[src/rtl/rdt_pkg.sv]
// rtl/rdt_pkg.sv - shared types, constants and nibble-to-key mapping for result_display_tx
// Contents:
//   state_t    : transmit FSM states
//   KEY_ZERO   : key index of the '0' key (reset value of new_key_char)
//   nib_to_key : hex nibble -> keypad key index
package rdt_pkg;

    typedef enum logic [2:0] {
        IDLE   = 3'd0,
        LOAD   = 3'd1,
        STROBE = 3'd2,
        GAP    = 3'd3,
        FINISH = 3'd4
    } state_t;

    localparam logic [3:0] KEY_ZERO = 4'd13;

    // E and F land on the two non-glyph keys: the display still shifts, so
    // digit alignment is preserved even though those glyphs are not drawn.
    function automatic logic [3:0] nib_to_key(input logic [3:0] nibble);
        logic [3:0] k;
        case (nibble)
            4'h1:    k = 4'd0;
            4'h2:    k = 4'd1;
            4'h3:    k = 4'd2;
            4'hA:    k = 4'd3;
            4'h4:    k = 4'd4;
            4'h5:    k = 4'd5;
            4'h6:    k = 4'd6;
            4'hB:    k = 4'd7;
            4'h7:    k = 4'd8;
            4'h8:    k = 4'd9;
            4'h9:    k = 4'd10;
            4'hC:    k = 4'd11;
            4'hD:    k = 4'd15;
            4'hE:    k = 4'd12;
            4'hF:    k = 4'd14;
            default: k = KEY_ZERO;
        endcase
        return k;
    endfunction

endpackage

[src/rtl/nib_to_key_enc.sv]
// rtl/nib_to_key_enc.sv - combinational hex nibble to keypad key index encoder
// Ports:
//   nibble : input  [3:0] hex digit
//   key    : output [3:0] keypad key index the display understands
module nib_to_key_enc
    import rdt_pkg::*;
(
    input  logic [3:0] nibble,
    output logic [3:0] key
);

    assign key = nib_to_key(nibble);

endmodule

[src/rtl/result_display_tx.sv]
// rtl/result_display_tx.sv - replays a 16-bit result as four key events into the shift-left display
// Ports:
//   clk, reset_n  : clock, asynchronous active-low reset
//   start         : request a transmission (accepted only in IDLE)
//   value [15:0]  : result word, latched on acceptance
//   busy          : high from accepted start until done
//   done          : one-cycle pulse after the last digit's gap
//   disp_enable   : display accept enable (screen_clear)
//   new_key       : character strobe, display samples on its rising edge
//   new_key_char  : key index of the current digit
// Optional feature: define RDT_AUTO_UPDATE_EN to retransmit automatically
// whenever value differs from the last transmitted word.
module result_display_tx
    import rdt_pkg::*;
#(
    parameter int STROBE_CYCLES = 1,
    parameter int GAP_CYCLES    = 2,
    parameter int NUM_DIGITS    = 4
) (
    input  logic        clk,
    input  logic        reset_n,
    input  logic        start,
    input  logic [15:0] value,
    output logic        busy,
    output logic        done,
    output logic        disp_enable,
    output logic        new_key,
    output logic [3:0]  new_key_char
);

    localparam logic [15:0] STROBE_END = 16'(STROBE_CYCLES - 1);
    localparam logic [15:0] GAP_END    = 16'(GAP_CYCLES - 1);
    localparam logic [2:0]  LAST_DIGIT = 3'(NUM_DIGITS - 1);
    localparam logic [2:0]  ALL_DIGITS = 3'(NUM_DIGITS);

    state_t      state_q, state_d;
    logic [15:0] value_q, value_d;
    logic [2:0]  digit_q, digit_d;
    logic [15:0] timer_q, timer_d;
    logic        busy_q, busy_d;
    logic        done_q, done_d;
    logic        disp_enable_q, disp_enable_d;
    logic        new_key_q, new_key_d;
    logic [3:0]  char_q, char_d;

    logic        trigger;
    logic [15:0] nib_src;
    logic [2:0]  nib_idx;
    logic [3:0]  nib_sel;
    logic [3:0]  key_next;

`ifdef RDT_AUTO_UPDATE_EN
    logic [15:0] shadow_q, shadow_d;

    assign trigger = start | (value != shadow_q);

    always_comb begin
        shadow_d = shadow_q;
        if (state_q == IDLE && trigger) begin
            shadow_d = value;
        end
    end

    always_ff @(posedge clk or negedge reset_n) begin
        if (!reset_n) begin
            shadow_q <= 16'h0000;
        end else begin
            shadow_q <= shadow_d;
        end
    end
`else
    assign trigger = start;
`endif

    // In IDLE the first nibble comes straight from the input so its key is
    // ready at acceptance; afterwards the encoder looks one digit ahead so
    // the next key is loaded as the current strobe falls.
    always_comb begin
        nib_src = (state_q == IDLE) ? value : value_q;
        nib_idx = (state_q == IDLE) ? 3'd0 : digit_q + 3'd1;
        case (nib_idx)
            3'd0:    nib_sel = nib_src[15:12];
            3'd1:    nib_sel = nib_src[11:8];
            3'd2:    nib_sel = nib_src[7:4];
            default: nib_sel = nib_src[3:0];
        endcase
    end

    nib_to_key_enc u_enc (
        .nibble (nib_sel),
        .key    (key_next)
    );

    always_comb begin
        state_d       = state_q;
        value_d       = value_q;
        digit_d       = digit_q;
        timer_d       = timer_q;
        busy_d        = busy_q;
        done_d        = 1'b0;
        disp_enable_d = disp_enable_q;
        new_key_d     = new_key_q;
        char_d        = char_q;

        case (state_q)
            IDLE: begin
                if (trigger) begin
                    value_d       = value;
                    busy_d        = 1'b1;
                    disp_enable_d = 1'b1;
                    char_d        = key_next;
                    digit_d       = 3'd0;
                    timer_d       = 16'd0;
                    state_d       = LOAD;
                end
            end
            LOAD: begin
                new_key_d = 1'b1;
                timer_d   = 16'd0;
                state_d   = STROBE;
            end
            STROBE: begin
                if (timer_q == STROBE_END) begin
                    new_key_d = 1'b0;
                    timer_d   = 16'd0;
                    digit_d   = digit_q + 3'd1;
                    // The last key stays on the bus once sent.
                    if (digit_q < LAST_DIGIT) begin
                        char_d = key_next;
                    end
                    state_d = GAP;
                end else begin
                    timer_d = timer_q + 16'd1;
                end
            end
            GAP: begin
                if (timer_q == GAP_END) begin
                    timer_d = 16'd0;
                    if (digit_q < ALL_DIGITS) begin
                        new_key_d = 1'b1;
                        state_d   = STROBE;
                    end else begin
                        done_d        = 1'b1;
                        busy_d        = 1'b0;
                        disp_enable_d = 1'b0;
                        state_d       = FINISH;
                    end
                end else begin
                    timer_d = timer_q + 16'd1;
                end
            end
            FINISH: begin
                digit_d = 3'd0;
                state_d = IDLE;
            end
            default: begin
                state_d = IDLE;
            end
        endcase
    end

    always_ff @(posedge clk or negedge reset_n) begin
        if (!reset_n) begin
            state_q       <= IDLE;
            value_q       <= 16'h0000;
            digit_q       <= 3'd0;
            timer_q       <= 16'd0;
            busy_q        <= 1'b0;
            done_q        <= 1'b0;
            disp_enable_q <= 1'b0;
            new_key_q     <= 1'b0;
            char_q        <= KEY_ZERO;
        end else begin
            state_q       <= state_d;
            value_q       <= value_d;
            digit_q       <= digit_d;
            timer_q       <= timer_d;
            busy_q        <= busy_d;
            done_q        <= done_d;
            disp_enable_q <= disp_enable_d;
            new_key_q     <= new_key_d;
            char_q        <= char_d;
        end
    end

    assign busy         = busy_q;
    assign done         = done_q;
    assign disp_enable  = disp_enable_q;
    assign new_key      = new_key_q;
    assign new_key_char = char_q;

endmodule

[config.mk]
export PLATFORM = asap7
export DESIGN_NAME = result_display_tx
export DESIGN_NICKNAME = d
export VERILOG_FILES = /design/src/rtl/rdt_pkg.sv /design/src/rtl/nib_to_key_enc.sv /design/src/rtl/result_display_tx.sv
export SDC_FILE = /design/constraint.sdc
export NUM_CORES = 1
export LEC_CHECK = 0
export ABC_AREA = 0
export BUFFER_PORTS_ARGS = -buffer_cell BUFx2_ASAP7_75t_R
export CELL_PAD_IN_SITES_DETAIL_PLACEMENT = 0
export CELL_PAD_IN_SITES_GLOBAL_PLACEMENT = 1
export CORE_UTILIZATION = 30
export CORNER = BC
export CTS_CLUSTER_DIAMETER = 50
export DETAILED_ROUTE_END_ITERATION = 8
export PLACE_DENSITY = 0.57
export SYNTH_ARGS = -nofsm -noshare
export SYNTH_HDL_FRONTEND = slang
export SYNTH_SLANG_ARGS = --single-unit
[constraint.sdc]
# times in ps, capacitances in fF
create_clock -name clk -period 370 [get_ports clk]
set_input_delay 92.5 -clock clk [delete_from_list [all_inputs] [get_ports clk]]
set_output_delay 92.5 -clock clk [all_outputs]
set_load 5 [all_outputs]
[asap7_excerpts/config.mk]
# From asap7/config.mk (excerpt)
# A value set with ?= is a default, which the design's own settings replace.
export DONT_USE_CELLS          = *x1p*_ASAP7* *xp*_ASAP7*
export DONT_USE_CELLS          += SDF* ICG*
export PLACE_DENSITY ?= 0.60
export MIN_ROUTING_LAYER       ?= M2
export MIN_CLK_ROUTING_LAYER   ?= M4
export MAX_ROUTING_LAYER       ?= M7
[asap7_excerpts/tech.lef]
# From asap7/lef/asap7_tech_1x_201209.lef (excerpt)
LAYER M2
  TYPE ROUTING ;
  DIRECTION HORIZONTAL ;
  WIDTH 0.018 ;
  PITCH 0.045 0.036 ;
END M2
LAYER M3
  TYPE ROUTING ;
  DIRECTION VERTICAL ;
  PITCH 0.036 ;
  WIDTH 0.018 ;
END M3
LAYER M4
  TYPE ROUTING ;
  DIRECTION HORIZONTAL ;
  PITCH 0.048 ;
  WIDTH 0.024 ;
END M4
LAYER M5
  TYPE ROUTING ;
  DIRECTION VERTICAL ;
  PITCH 0.048 ;
  WIDTH 0.024 ;
END M5
LAYER M6
  TYPE ROUTING ;
  DIRECTION HORIZONTAL ;
  PITCH 0.064 ;
  WIDTH 0.032 ;
END M6
LAYER M7
  TYPE ROUTING ;
  DIRECTION VERTICAL ;
  PITCH 0.064 ;
  WIDTH 0.032 ;
  TYPE ROUTING ;
  DIRECTION VERTICAL ;
END M7
# From asap7/lef/asap7sc7p5t_28_R_1x_220121a.lef (excerpt)
SITE asap7sc7p5t
  CLASS CORE ;
  SIZE 0.054 BY 0.270 ;
END asap7sc7p5t
[asap7_excerpts/setRC.tcl]
# From asap7/setRC.tcl (excerpt)
# Resistance in kohm and capacitance in fF, per um of wire. Final timing uses extracted values instead.
set_layer_rc -layer M2 -resistance 4.62311E-02 -capacitance 1.84542E-01
set_layer_rc -layer M3 -resistance 3.63251E-02 -capacitance 1.53955E-01
set_layer_rc -layer M4 -resistance 2.03083E-02 -capacitance 1.89434E-01
set_layer_rc -layer M5 -resistance 1.93005E-02 -capacitance 1.71593E-01
set_layer_rc -layer M6 -resistance 1.18619E-02 -capacitance 1.76146E-01
set_layer_rc -layer M7 -resistance 1.25311E-02 -capacitance 1.47030E-01
set_wire_rc -signal -resistance 3.23151E-02 -capacitance 1.73323E-01
set_wire_rc -clock -resistance 5.13971E-02 -capacitance 1.44549E-01
[asap7_excerpts/cells.lib]
/* Excerpt of the cell library that the flow read, with its values unchanged. Cells: for some kinds
   of gate, the type with the most instances after synthesis of run 1. Some cells of the worst setup
   path after layout of run 1 are included. Delay tables are given for some arcs of that path. The
   other tables are samples, cut to their first index points. All files have the units and
   conditions of the first. Other cells, attributes and tables are omitted. */
/* asap7/lib/NLDM/asap7sc7p5t_AO_RVT_FF_nldm_211120.lib.gz */
library (asap7sc7p5t_AO_RVT_FF_nldm_211120) {
  delay_model : table_lookup;
  capacitive_load_unit (1,ff);
  leakage_power_unit : "1pW";
  time_unit : "1ps";
  voltage_unit : "1V";
  nom_temperature : 0;
  nom_voltage : 0.77;
  operating_conditions (PVT_0P77V_0C) {
    process : 1;
    temperature : 0;
    voltage : 0.77;
  }
  cell (AO21x1_ASAP7_75t_R) {
    area : 0.08748;
    leakage_power () {
      value : 82.0151;
    }
    pin (Y) {
      direction : output;
      function : "(A1 * A2) + (B)";
    }
    pin (A1) {
      direction : input;
      capacitance : 0.620008;
    }
    pin (A2) {
      direction : input;
      capacitance : 0.634173;
    }
    pin (B) {
      direction : input;
      capacitance : 0.634463;
    }
  }
}
/* asap7/lib/NLDM/asap7sc7p5t_INVBUF_RVT_FF_nldm_220122.lib.gz */
library (asap7sc7p5t_INVBUF_RVT_FF_nldm_211120) {
  cell (INVx1_ASAP7_75t_R) {
    area : 0.04374;
    leakage_power () {
      value : 32.6162;
    }
    pin (Y) {
      direction : output;
      function : "!A";
    }
    pin (A) {
      direction : input;
      capacitance : 0.683716;
    }
  }
}
/* asap7/lib/NLDM/asap7sc7p5t_SIMPLE_RVT_FF_nldm_211120.lib.gz */
library (asap7sc7p5t_SIMPLE_RVT_FF_nldm_250407) {
  lu_table_template (delay_template_7x7) {
    variable_1 : input_net_transition;
    variable_2 : total_output_net_capacitance;
  }
  cell (AND3x1_ASAP7_75t_R) {
    area : 0.08748;
    cell_leakage_power : 64.4823;
    leakage_power () {
      value : 64.4823;
    }
    pin (Y) {
      direction : output;
      function : "(A * B * C)";
    }
    pin (A) {
      direction : input;
      capacitance : 0.653322;
    }
    pin (B) {
      direction : input;
      capacitance : 0.612447;
    }
    pin (C) {
      direction : input;
      capacitance : 0.645417;
    }
  }
  cell (OR5x1_ASAP7_75t_R) {
    area : 0.11664;
    pin (Y) {
      direction : output;
      function : "(A) + (B) + (C) + (D) + (E)";
      timing () {
        related_pin : "E";
        timing_sense : positive_unate;
        timing_type : combinational;
        cell_fall (delay_template_7x7) {
          index_1 ("5, 10, 20, 40, 80, 160, 320");
          index_2 ("0.72, 1.44, 2.88, 5.76, 11.52, 23.04, 46.08");
          values ( \
            "31.5083, 34.6834, 39.835, 48.3359, 63.0679, 90.3514, 143.77", \
            "32.3439, 35.5111, 40.6736, 49.1681, 63.9006, 91.1815, 144.6", \
            "33.7983, 36.968, 42.1233, 50.6051, 65.3382, 92.6386, 146.06", \
            "36.176, 39.3605, 44.5211, 53.0345, 67.7755, 95.0875, 148.482", \
            "39.1863, 42.4702, 47.7857, 56.4203, 71.3412, 98.781, 152.188", \
            "43.464, 46.8916, 52.3713, 61.2829, 76.4368, 104.05, 157.606", \
            "50.9656, 54.6716, 60.5459, 69.905, 85.5438, 113.487, 167.243" \
          );
        }
      }
    }
    pin (A) {
      direction : input;
      capacitance : 0.56734;
    }
    pin (B) {
      direction : input;
      capacitance : 0.522478;
    }
    pin (C) {
      direction : input;
      capacitance : 0.520474;
    }
    pin (D) {
      direction : input;
      capacitance : 0.52088;
    }
    pin (E) {
      direction : input;
      capacitance : 0.561649;
    }
  }
  cell (XOR2x2_ASAP7_75t_R) {
    area : 0.16038;
    pin (Y) {
      direction : output;
      function : "(A * !B) + (!A * B)";
      timing () {
        related_pin : "B";
        timing_sense : non_unate;
        timing_type : combinational;
        cell_rise (delay_template_7x7) {
          index_1 ("5, 10, 20, 40, 80, 160, 320");
          index_2 ("1.44, 2.88, 5.76, 11.52, 23.04, 46.08, 92.16");
          values ( \
            "23.7563, 26.3745, 30.8549, 38.8895, 54.2573, 84.6917, 145.422", \
            "25.3921, 28.0178, 32.4869, 40.5247, 55.8974, 86.3347, 147.082", \
            "28.3523, 30.9757, 35.4471, 43.4804, 58.8523, 89.293, 150.045", \
            "32.7811, 35.3928, 39.8584, 47.8967, 63.2699, 93.7107, 154.458", \
            "39.2371, 41.8523, 46.3264, 54.3679, 69.7531, 100.177, 160.907", \
            "48.7828, 51.403, 55.8866, 63.9474, 79.327, 109.777, 170.522", \
            "63.5591, 66.2051, 70.6985, 78.7952, 94.2042, 124.651, 185.44" \
          );
        }
      }
    }
    pin (A) {
      direction : input;
      capacitance : 0.995826;
    }
    pin (B) {
      direction : input;
      capacitance : 1.08174;
    }
  }
}
/* asap7/lib/NLDM/asap7sc7p5t_SEQ_RVT_FF_nldm_220123.lib */
library (asap7sc7p5t_SEQ_RVT_FF_nldm_220123) {
  power_lut_template (passive_power_template_7x1) {
    variable_1 : input_transition_time;
  }
  cell (DFFASRHQNx1_ASAP7_75t_R) {
    area : 0.37908;
    leakage_power () {
      value : 190.671;
    }
    pin (QN) {
      direction : output;
      function : "IQN";
    }
    pin (CLK) {
      direction : input;
      capacitance : 0.503152;
      internal_power () {
        when : "(!D * !RESETN * !SETN * !QN)";
        rise_power (passive_power_template_7x1) {
          index_1 ("5, 10, 20");
          values ( \
            "0.3345, 0.32966, 0.324972" \
          );
        }
      }
    }
    pin (D) {
      direction : input;
      capacitance : 0.623429;
    }
    pin (RESETN) {
      direction : input;
      capacitance : 0.802909;
    }
    pin (SETN) {
      direction : input;
      capacitance : 1.16446;
    }
    ff (IQN,IQNN) {
      clear : "!SETN";
      clocked_on : "CLK";
      next_state : "!D";
      preset : "!RESETN";
    }
  }
}
# Cells and area after synthesis of run 1, for the excerpt's cell types
# cell_type count total_area_um2
set synth_cells_by_type {}
lappend synth_cells_by_type {DFFASRHQNx1 45 17.059}
lappend synth_cells_by_type {AO21x1 32 2.799}
lappend synth_cells_by_type {INVx1 23 1.006}
lappend synth_cells_by_type {AND3x1 16 1.400}
lappend synth_cells_by_type {XOR2x2 4 0.642}
lappend synth_cells_by_type {OR5x1 3 0.350}
lappend synth_cells_by_type {{types not in the excerpt (33)} 149 16.344}
lappend synth_cells_by_type {total 272 39.599}

# Slew, load and delay along the final worst setup path of run 1
# Extracted parasitics: loads include the wires, and delays are computed at the effective capacitance, not at the whole load.
dict set report layout_launch {
  kind {register to register}
  launch_clock_arrival_ps 42.9
}
# cell_type pins edges input_wire_delay_ps in_slew_ps load_cap_fF cell_delay_ps
set layout_arcs {}
lappend layout_arcs {DFFASRHQNx1 {CLK -> QN} {rise -> fall} 0.0 18.7 9.23 68.9}
lappend layout_arcs {OR2x6 {B -> Y} {fall -> fall} 1.7 60.7 3.86 29.3}
lappend layout_arcs {OR5x1 {E -> Y} {fall -> fall} 0.2 10.2 1.28 34.8}
lappend layout_arcs {OR5x1 {E -> Y} {fall -> fall} 0.1 14.8 6.26 50.7}
lappend layout_arcs {OR5x1 {E -> Y} {fall -> fall} 0.8 40.8 3.71 46.9}
lappend layout_arcs {XOR2x2 {B -> Y} {fall -> rise} 0.2 27.9 1.19 29.6}
lappend layout_arcs {AND2x4 {B -> Y} {rise -> rise} 0.1 8.6 0.70 13.2}
dict set report layout_path_end {
  t_arrival_ps 319.5
  required_ps 401.8
  setup_slack_ps 82.3
}

==> results.sh, run 1 <==
export IMPL_pre_cts_slack_ps=77.9
export IMPL_synthAdderAreaFrac_pct=0.331
export IMPL_grt_pass1_wl_mm=1.21
export IMPL_cts_resized=0
export IMPL_worstSetupPathType="register to register"
export IMPL_m3_usage_pct=9.74
export IMPL_routed_wl_um=733
export IMPL_setup_tns_ps=0
export IMPL_synth_compound_gate_area_share_pct=23.0
export IMPL_synth_xor_area_share_pct=1.62
export IMPL_outcome="completed"
export IMPL_cts_root_buffer="BUFx4"
export IMPL_die_h_um=13.5
export IMPL_synth_simple_gate_area_share_pct=25.7
export IMPL_cts_tree="done"
export IMPL_clk_pin_slew_ps=19
export IMPL_power_density_nw_per_um2=16400
export IMPL_critPathSlowestCell="DFFASRHQNx1"
export IMPL_yosys_cell_count_top_type="DFFASRHQNx1"
export IMPL_hpwl_um=534
export IMPL_synthTopCellsByArea="DFFASRHQNx1 (43%), AO21x1 (7.1%), OAI21x1 (3.8%)"
export IMPL_grt_pass1_vias=2487
export IMPL_track_usage_pct=5.30
export IMPL_cts_setup_buffers=0
export IMPL_crit_path_start_kind="register"
export IMPL_max_vdd_ir_drop_mv=4.02
export IMPL_hold_buffers=0
export IMPL_grt_use_m2_pct=12.3
export IMPL_io_buffers=26
export IMPL_routabilityCongestion=0.506
export IMPL_path_cells="OR2x6, OR5x1, OR5x1, OR5x1, XOR2x2, AND2x4"
export IMPL_drt_iter0_markers=94
export IMPL_clock_latency_ps=44
export IMPL_layout_drive_gt1_share_pct=26.7
export IMPL_grt_overflow=0
export IMPL_rows=42
export IMPL_crit_top_cell="OR5x1"
export IMPL_stdcell_area_um2=45.7
export IMPL_grt_max_degree=29
export IMPL_synth_seq_cells=45
export IMPL_dieArea_um2=182
export IMPL_drc=0
export IMPL_ios=27
export IMPL_setup_ws_ps=82.3
export IMPL_ant_nets=0
export IMPL_fp_dieW_um=13.5
export IMPL_nets=356
export IMPL_ys_flop_type="DFFASRHQNx1"
export IMPL_yosysSeqAreaShare_pct=43.1
export IMPL_path_delay_family="simple AND/OR/NAND/NOR gates"
export IMPL_h_tree_depth=2
export IMPL_synth_comb_area_leader="simple AND/OR/NAND/NOR gates"
export IMPL_ys_warn_count=1
export IMPL_fin_crit_ps=288
export IMPL_cts_made_buffers=5
export IMPL_hold_violations=0
export IMPL_cp_num_buf_inv=0
export IMPL_final_max_slew_viol_count=0
export IMPL_synth_top_cell_area_share_pct=43.1
export IMPL_relSlewSlack_pct=75.7
export IMPL_dr_pass1_iters=3
export IMPL_syn_cell_area_um2=39.6
export IMPL_rsz0062_at_grt="false"
export IMPL_start_util_pct=30.5
export IMPL_syn2layout_area_growth_pct=15.3
export IMPL_async_flop_share_pct=100
export IMPL_arrival_ps=319
export IMPL_rrSetupSlack_ps=82
export IMPL_leakagePower_uw=0.0221
export IMPL_via_per_inst=6.25
export IMPL_vias=2632
export IMPL_postSynthCellCount=272
export IMPL_avgSynthCellArea_um2=0.146
export IMPL_synth_cell_types=39
export IMPL_cts_path_max_buffers=2
export IMPL_max_slew_worst_pin_slew_ps=77.7
export IMPL_clock_sinks=45
export IMPL_post_synth_top_area_cell="DFFASRHQNx1"
export IMPL_end_kind="register"
export IMPL_max_stage_delay_ps=69
export IMPL_routedWlPerCell_um=1.74
export IMPL_gr_max_usage_layer="M2"
export IMPL_worstHoldPathType="register to register"
export IMPL_n_antenna_cell=0
export IMPL_core_area_um2=130
export IMPL_cap_violations=0
export IMPL_period_share_pct=77.8
export IMPL_use_m4_pct=2.21
export IMPL_path_max_fanout=9
export IMPL_finalSetupViolCount=0
export IMPL_place_area_um2=44.9
export IMPL_cp_data_required_time_ps=402
export IMPL_fmax_mhz=3480
export IMPL_synth_common_cells="DFFASRHQNx1 (45), AO21x1 (32), INVx1 (23)"
export IMPL_clock_skew_ps=2.70
==> area by class of cell <==
cell class / instances / area (um^2)
clock buffers: 7 / 0.758
fillers: 641 / 84.2
inverters: 23 / 1.01
multi-input cells: 186 / 20.1
flip-flops and latches: 45 / 17.1
well taps: 84 / 2.45
tie cells: 45 / 1.97
repair buffers: 31 / 2.33
==> final timing paths <==
check                             from           to  cells past startpoint
max                         timer_q[0]  timer_q[13]                      6
min                        disp_enable  disp_enable                      1
max reg2reg                 timer_q[0]  timer_q[13]                      6
min reg2reg                disp_enable  disp_enable                      1
max in group asynchronous      reset_n   value_q[4]                      2
min in group asynchronous      reset_n      new_key                      1
==> worst reg2reg max path, stage by stage, from the launching register on <==
cell and delay [ps]:
DFFASRHQNx1 69, OR2x6 31, OR5x1 35, OR5x1 51, OR5x1 48, XOR2x2 30, AND2x4 13
==> per-stage QoR <==
stage	std cells	total power, uW	utilization [%]	hold WS [ps]
floorplan	316	611	-	37.2
global placement	414	646	34.6	38.4
detailed placement	414	648	34.6	38.8
CTS	421	756	35.2	39.0
global route	421	782	35.2	40.7
finish	421	748	35.2	38.8
==> cells by family (layout without fill, tap and decap cells) <==
group,after synthesis,after routing
simple gates,105,105
compound gates,76,76
flops,45,45
buf+inv,40,61
xor+xnor,4,4
fa+ha+maj,1,1
other cells,1,45
==> cell usage in the layout, fill, tap and decap left out, types with 4 or more instances in the layout <==
master,n
AND2x2,15
AND3x1,16
AND4x1,13
AO21x1,32
AO221x1,5
AO31x2,4
AOI21x1,4
AOI221x1,5
BUFx2,27
BUFx3,5
BUFx4,5
DFFASRHQNx1,45
INVx1,23
NAND2x1,16
NOR2x1,16
OA21x2,6
OAI21x1,13
OR2x2,6
OR3x1,6
TIEHIx1,45
XOR2x2,4
==> power by group <==
part           internal (uW)  leakage, uW  switching [uW]  total (uW)
clock network           48.1     0.000576            58.6         107
registers                238      0.00504            57.9         295
logic                    173       0.0165             172         346
==> state kept, by name (all words and copies together) (netlist names) <==
signal	flops
timer_q	16
digit_q	3
value_q	16
done	1
new_key	1
state_q	3
new_key_char	4
disp_enable	1
==> routing by layer <==
layer | vias to the layer above | wire length [um] | share of wire, %
M5 | 0 | 24 | 3.3
M6 | 0 | 0 | 0
M1 | 1040 | - | -
M3 | 75 | 350 | 48
M2 | 1497 | 320 | 44
M7 | - | 0 | 0
M4 | 20 | 38 | 5.2
Note: power is estimated with default switching activity, not from simulation.
==> run 2, diff against run 1 <==
--- a/config.mk
+++ b/config.mk
@@ -5,7 +5,7 @@
 export SDC_FILE = /design/constraint.sdc
 export NUM_CORES = 1
 export LEC_CHECK = 0
-export ABC_AREA = 0
+export ABC_AREA = 1
 export BUFFER_PORTS_ARGS = -buffer_cell BUFx2_ASAP7_75t_R
 export CELL_PAD_IN_SITES_DETAIL_PLACEMENT = 0
 export CELL_PAD_IN_SITES_GLOBAL_PLACEMENT = 1
==> constraint.sdc (replaced) <==
# times in ps, capacitances in fF
create_clock -name clk -period 300 [get_ports clk]
set_input_delay 75 -clock clk [delete_from_list [all_inputs] [get_ports clk]]
set_output_delay 75 -clock clk [all_outputs]
set_load 5 [all_outputs]
==> results.sh, run 2 <==
export IMPL_synth_seq_cells=45
export IMPL_seqPwrFrac_pct=26.8
export IMPL_yosysSeqAreaShare_pct=38.6
export IMPL_cts_tree="done"
export IMPL_die_h_um=14.1
export IMPL_clock_skew_ps=2.76
export IMPL_hpwl_um=667
export IMPL_setup_tns_ps=0
export IMPL_hold_buffers=0
export IMPL_synth_top_cell_area_share_pct=38.6
export IMPL_cap_violations=0
export IMPL_outcome="completed"
export IMPL_clock_sinks=45
export IMPL_dr_pass1_iters=3
export IMPL_crit_path_start_kind="register"
export IMPL_layout_commonest_cell="INVx1"
export IMPL_path_delay_family="simple AND/OR/NAND/NOR gates"
export IMPL_vias=2980
export IMPL_clock_latency_ps=44
export IMPL_drt_iter0_markers=74
export IMPL_path_cells="NAND3x2, BUFx3, NAND3x1, NAND2x1, NOR3x2, INVx1, AOI21x1, INVx1, NAND2x1, AOI21x1"
export IMPL_final_cell_count_no_fill=494
export IMPL_async_flop_share_pct=100
export IMPL_cts_setup_buffers=0
export IMPL_period_share_pct=88.8
export IMPL_post_synth_top_area_cell="DFFASRHQNx1"
export IMPL_power_density_nw_per_um2=28600
export IMPL_grt_pass1_vias=2891
export IMPL_cts_resized=0
export IMPL_final_util_pct=35.2
export IMPL_path_max_fanout=10
export IMPL_grt_max_degree=34
export IMPL_holdWs_ps=41.7
export IMPL_yosys_cell_count_top_type="INVx1"
export IMPL_max_vdd_ir_drop_mv=5.13
export IMPL_routed_wl_um=888
export IMPL_relSlewSlack_pct=61.1
export IMPL_dieArea_um2=200
export IMPL_sw_frac_of_total_pct=50.4
export IMPL_synth_common_cells="INVx1 (53), DFFASRHQNx1 (45), NOR2x1 (39)"
export IMPL_max_slew_worst_pin_slew_ps=124
export IMPL_postSynthCellCount=337
export IMPL_syn_cell_area_um2=44.2
export IMPL_critPathSlowestCell="DFFASRHQNx1"
export IMPL_io_buffers=26
export IMPL_core_area_um2=144
export IMPL_fp_dieW_um=14.1
export IMPL_avgSynthCellArea_um2=0.131
export IMPL_n_antenna_cell=0
export IMPL_clockPowerShare_pct=9.9
export IMPL_routabilityCongestion=0.537
export IMPL_rsz0062_at_grt="false"
export IMPL_nets=425
export IMPL_final_cell_mix="INVx1 (53), DFFASRHQNx1 (45), TIEHIx1 (45), NOR2x1 (39), NAND2x1 (35)"
export IMPL_cts_made_buffers=5
export IMPL_numPlacedInstances=487
export IMPL_synthTopCellsByArea="DFFASRHQNx1 (39%), NOR2x1 (7.7%), NAND2x1 (6.9%)"
export IMPL_layout_drive_gt1_share_pct=19.5
export IMPL_combinationalPowerShare_pct=63.2
export IMPL_internal_power_uw=715
export IMPL_p_total_uw=1440
export IMPL_netSwitchingPower_uw=728
export IMPL_end_kind="register"
export IMPL_final_max_slew_viol_count=0
export IMPL_fmax_mhz=3760
export IMPL_grt_overflow=0
export IMPL_ios=27
export IMPL_clk_pin_slew_ps=20
export IMPL_hold_violations=0
export IMPL_via_per_inst=6.03
export IMPL_grt_pass1_wl_mm=1.45
export IMPL_finalSetupViolCount=0
export IMPL_worstSetupPathType="register to register"
export IMPL_ant_nets=0
export IMPL_cp_data_required_time_ps=331
export IMPL_synth_cell_types=32
export IMPL_rows=44
export IMPL_cp_num_buf_inv=3
export IMPL_start_util_pct=30.8
export IMPL_h_tree_depth=2
export IMPL_drc=0
export IMPL_ys_flop_type="DFFASRHQNx1"
export IMPL_max_stage_delay_ps=71
export IMPL_syn2layout_area_growth_pct=14.3
export IMPL_track_usage_pct=5.85
export IMPL_cts_path_max_buffers=2
export IMPL_routedWlPerCell_um=1.80
export IMPL_ys_warn_count=1
export IMPL_leakagePower_uw=0.0240
export IMPL_cts_root_buffer="BUFx4"
export IMPL_fin_crit_ps=266
export IMPL_worstHoldPathType="primary input to register"
export IMPL_arrival_ps=297
## run 2: metrics by stage
step / instance area [um^2] / worst slack, ps
finish: 50.5 / 33.7
global placement: 49.7 / 37.4
detailed placement: 49.7 / 34.2
CTS: 50.5 / 32.8
global route: 50.5 / 20.9
floorplan: 46.1 / 70.9
## run 2: cells by family after synthesis
kind of cell              Yosys count  share of synthesized area [%]
xor gates and xnor gates            5                           1.81
AOI/OAI and AO/OA                  82                           20.2
DFF                                45                           38.6
and+or+nand+nor                   137                           31.0
buffers and inverters              67                           8.31
other                               1                         0.0989
## run 2: power by group through the flow
stage	clock (uW)	combinational (uW)	sequential [uW]
2_1_floorplan	0	854	367
3_3_place_gp	0	920	395
3_5_place_dp	0	923	394
4_1_cts	148	925	388
5_1_grt	154	970	393
6_report	144	912	387
## run 2: final cells by class
cell class	instances	area (um^2)
Tie cell	45	1.97
Inverter	55	2.43
Multi-Input combinational cell	224	23.4
Clock inverter	1	0.0729
Sequential cell	45	17.1
Timing Repair Buffer	30	2.25
Fill cell	752	93.2
Tap cell	88	2.57
Clock buffer	6	0.744
## run 2: worst paths after layout
check,startpoint,end,slack [ps],cells after the start
worst max-delay path,state_q[2],new_key_char[3],34,10
worst min-delay path,value[7],value_q[7],42,2
worst max register to register,state_q[2],new_key_char[3],34,10
worst min register to register,timer_q[15],timer_q[15],44,1
max in group asynchronous,reset_n,value_q[14],185,2
min in group asynchronous,reset_n,value_q[4],49,1
## run 2: routing by layer
| layer | global-route usage (%) | wire length (um) |
|---|---|---|
| M2 | 12.9 | 373 |
| M4 | 1.73 | 40 |
| M6 | 0 | 0 |
| M5 | 1.68 | 22 |
| M3 | 12.1 | 451 |
| M7 | 0 | 0 |
==> run 3, diff against run 2 <==
--- a/config.mk
+++ b/config.mk
@@ -11,6 +11,7 @@
 export CELL_PAD_IN_SITES_GLOBAL_PLACEMENT = 1
 export CORE_UTILIZATION = 30
 export CORNER = BC
+export CTS_BUF_LIST = BUFx2_ASAP7_75t_R BUFx4_ASAP7_75t_R BUFx8_ASAP7_75t_R
 export CTS_CLUSTER_DIAMETER = 50
 export DETAILED_ROUTE_END_ITERATION = 8
 export PLACE_DENSITY = 0.57
==> results.sh, run 3 (same netlist as run 2, synthesis figures left out) <==
export IMPL_relSlewSlack_pct=61.1
export IMPL_max_vdd_ir_drop_mv=5.07
export IMPL_critPathSlowestCell="DFFASRHQNx1"
export IMPL_wl_m3_um=451
export IMPL_clk_pin_slew_ps=20
export IMPL_worstSetupPathType="register to register"
export IMPL_finalSetupViolCount=0
export IMPL_layout_commonest_cell="INVx1"
export IMPL_core_area_um2=144
export IMPL_cts_resized=0
export IMPL_fin_crit_ps=266
export IMPL_io_buffers=26
export IMPL_drt_iter0_markers=74
export IMPL_ios=27
export IMPL_routed_top_layer="M5"
export IMPL_die_h_um=14.1
export IMPL_cts_made_buffers=5
export IMPL_grt_overflow=0
export IMPL_ant_nets=0
export IMPL_max_stage_delay_ps=71
export IMPL_clock_latency_ps=44
export IMPL_rows=44
export IMPL_drt_m2_wl_um=373
export IMPL_grt_pass1_wl_mm=1.45
export IMPL_setup_tns_ps=0
export IMPL_numPlacedInstances=487
export IMPL_cp_num_buf_inv=3
export IMPL_track_usage_pct=5.85
export IMPL_layout_drive_gt1_share_pct=19.5
export IMPL_final_max_slew_viol_count=0
export IMPL_cts_root_buffer="BUFx4"
export IMPL_cts_tree="done"
export IMPL_p_total_uw=1420
export IMPL_fmax_mhz=3750
export IMPL_routedWlPerCell_um=1.80
export IMPL_cap_violations=0
export IMPL_hold_buffers=0
export IMPL_clock_sinks=45
export IMPL_cts_path_max_buffers=2
export IMPL_arrival_ps=297
export IMPL_holdWs_ps=41.7
export IMPL_routabilityCongestion=0.537
export IMPL_n_antenna_cell=0
export IMPL_hold_depth=2
export IMPL_path_max_fanout=10
export IMPL_routed_wl_um=888
export IMPL_power_density_nw_per_um2=28200
export IMPL_start_util_pct=30.8
export IMPL_vias=2980
export IMPL_worstHoldPathType="primary input to register"
export IMPL_dr_pass1_iters=3
export IMPL_grt_pass1_vias=2891
export IMPL_path_cells="NAND3x2, BUFx3, NAND3x1, NAND2x1, NOR3x2, INVx1, AOI21x1, INVx1, NAND2x1, AOI21x1"
export IMPL_reg2reg_depth=10
export IMPL_max_slew_worst_pin_slew_ps=124
export IMPL_outcome="completed"
export IMPL_hold_violations=0
export IMPL_via_per_inst=6.03
export IMPL_stdcell_area_um2=50.4
export IMPL_crit_path_start_kind="register"
export IMPL_dieArea_um2=200
export IMPL_h_tree_depth=2
export IMPL_wl_m4_um=40
export IMPL_cp_data_required_time_ps=331
export IMPL_drc=0
export IMPL_fp_dieW_um=14.1
export IMPL_clock_skew_ps=2.80
export IMPL_syn2layout_area_growth_pct=13.9
export IMPL_final_cell_mix="INVx1 (53), DFFASRHQNx1 (45), TIEHIx1 (45), NOR2x1 (39), NAND2x1 (35)"
export IMPL_end_kind="register"
export IMPL_rsz0062_at_grt="false"
export IMPL_nets=425
export IMPL_leakagePower_uw=0.0238
export IMPL_place_area_um2=49.7
export IMPL_period_share_pct=88.8
export IMPL_cp_num_cells=10
export IMPL_final_cell_count_no_fill=494
export IMPL_hpwl_um=667
export IMPL_cts_setup_buffers=0
export IMPL_grt_max_degree=34
export IMPL_path_delay_family="simple AND/OR/NAND/NOR gates"
-- run 3: changes by cell type in the layout (fill, tap and decap cells not counted) --
cell / previous run / this run
BUFx12: 1 / 0
INVx2: 2 / 3
-- run 3: final timing paths --
path                       slack, ps   startpoint              end
setup / recovery                  34   state_q[2]  new_key_char[3]
hold / removal                    42     value[7]       value_q[7]
setup reg to reg                  34   state_q[2]  new_key_char[3]
hold reg to reg                   44  timer_q[15]      timer_q[15]
max in group asynchronous        185      reset_n      value_q[14]
min in group asynchronous         49      reset_n       value_q[4]
-- run 3: power breakdown --
part	internal (uW)	switching [uW]	leakage (uW)
Clock	43.2	79.0	0.000462
Combinational	340	572	0.0184
Sequential	311	76.5	0.00496
Total	694	728	0.0238
-- run 3: cell type report --
cell class,count,area (um^2)
timing repair buffer,30,2.25
fill,753,93.3
tie,45,1.97
inverter,55,2.43
clock buffer,5,0.510
sequential,45,17.1
multi-input combinational,224,23.4
tap,88,2.57
clock inverter,2,0.131
-- run 3: routing by layer --
layer	GRT usage (%)	vias to the layer above
M7	0	-
M2	12.9	1701
M1	-	1186
M4	1.73	24
M3	12.1	69
M6	0	0
M5	1.68	0
-- run 3: stage by stage --
stage | worst slack [ps] | util [%]
floorplan | 70.9 | -
global placement | 37.4 | 34.6
detailed placement | 34.2 | 34.6
CTS | 32.8 | 35.0
global route | 20.9 | 35.0
finish | 33.7 | 35.0
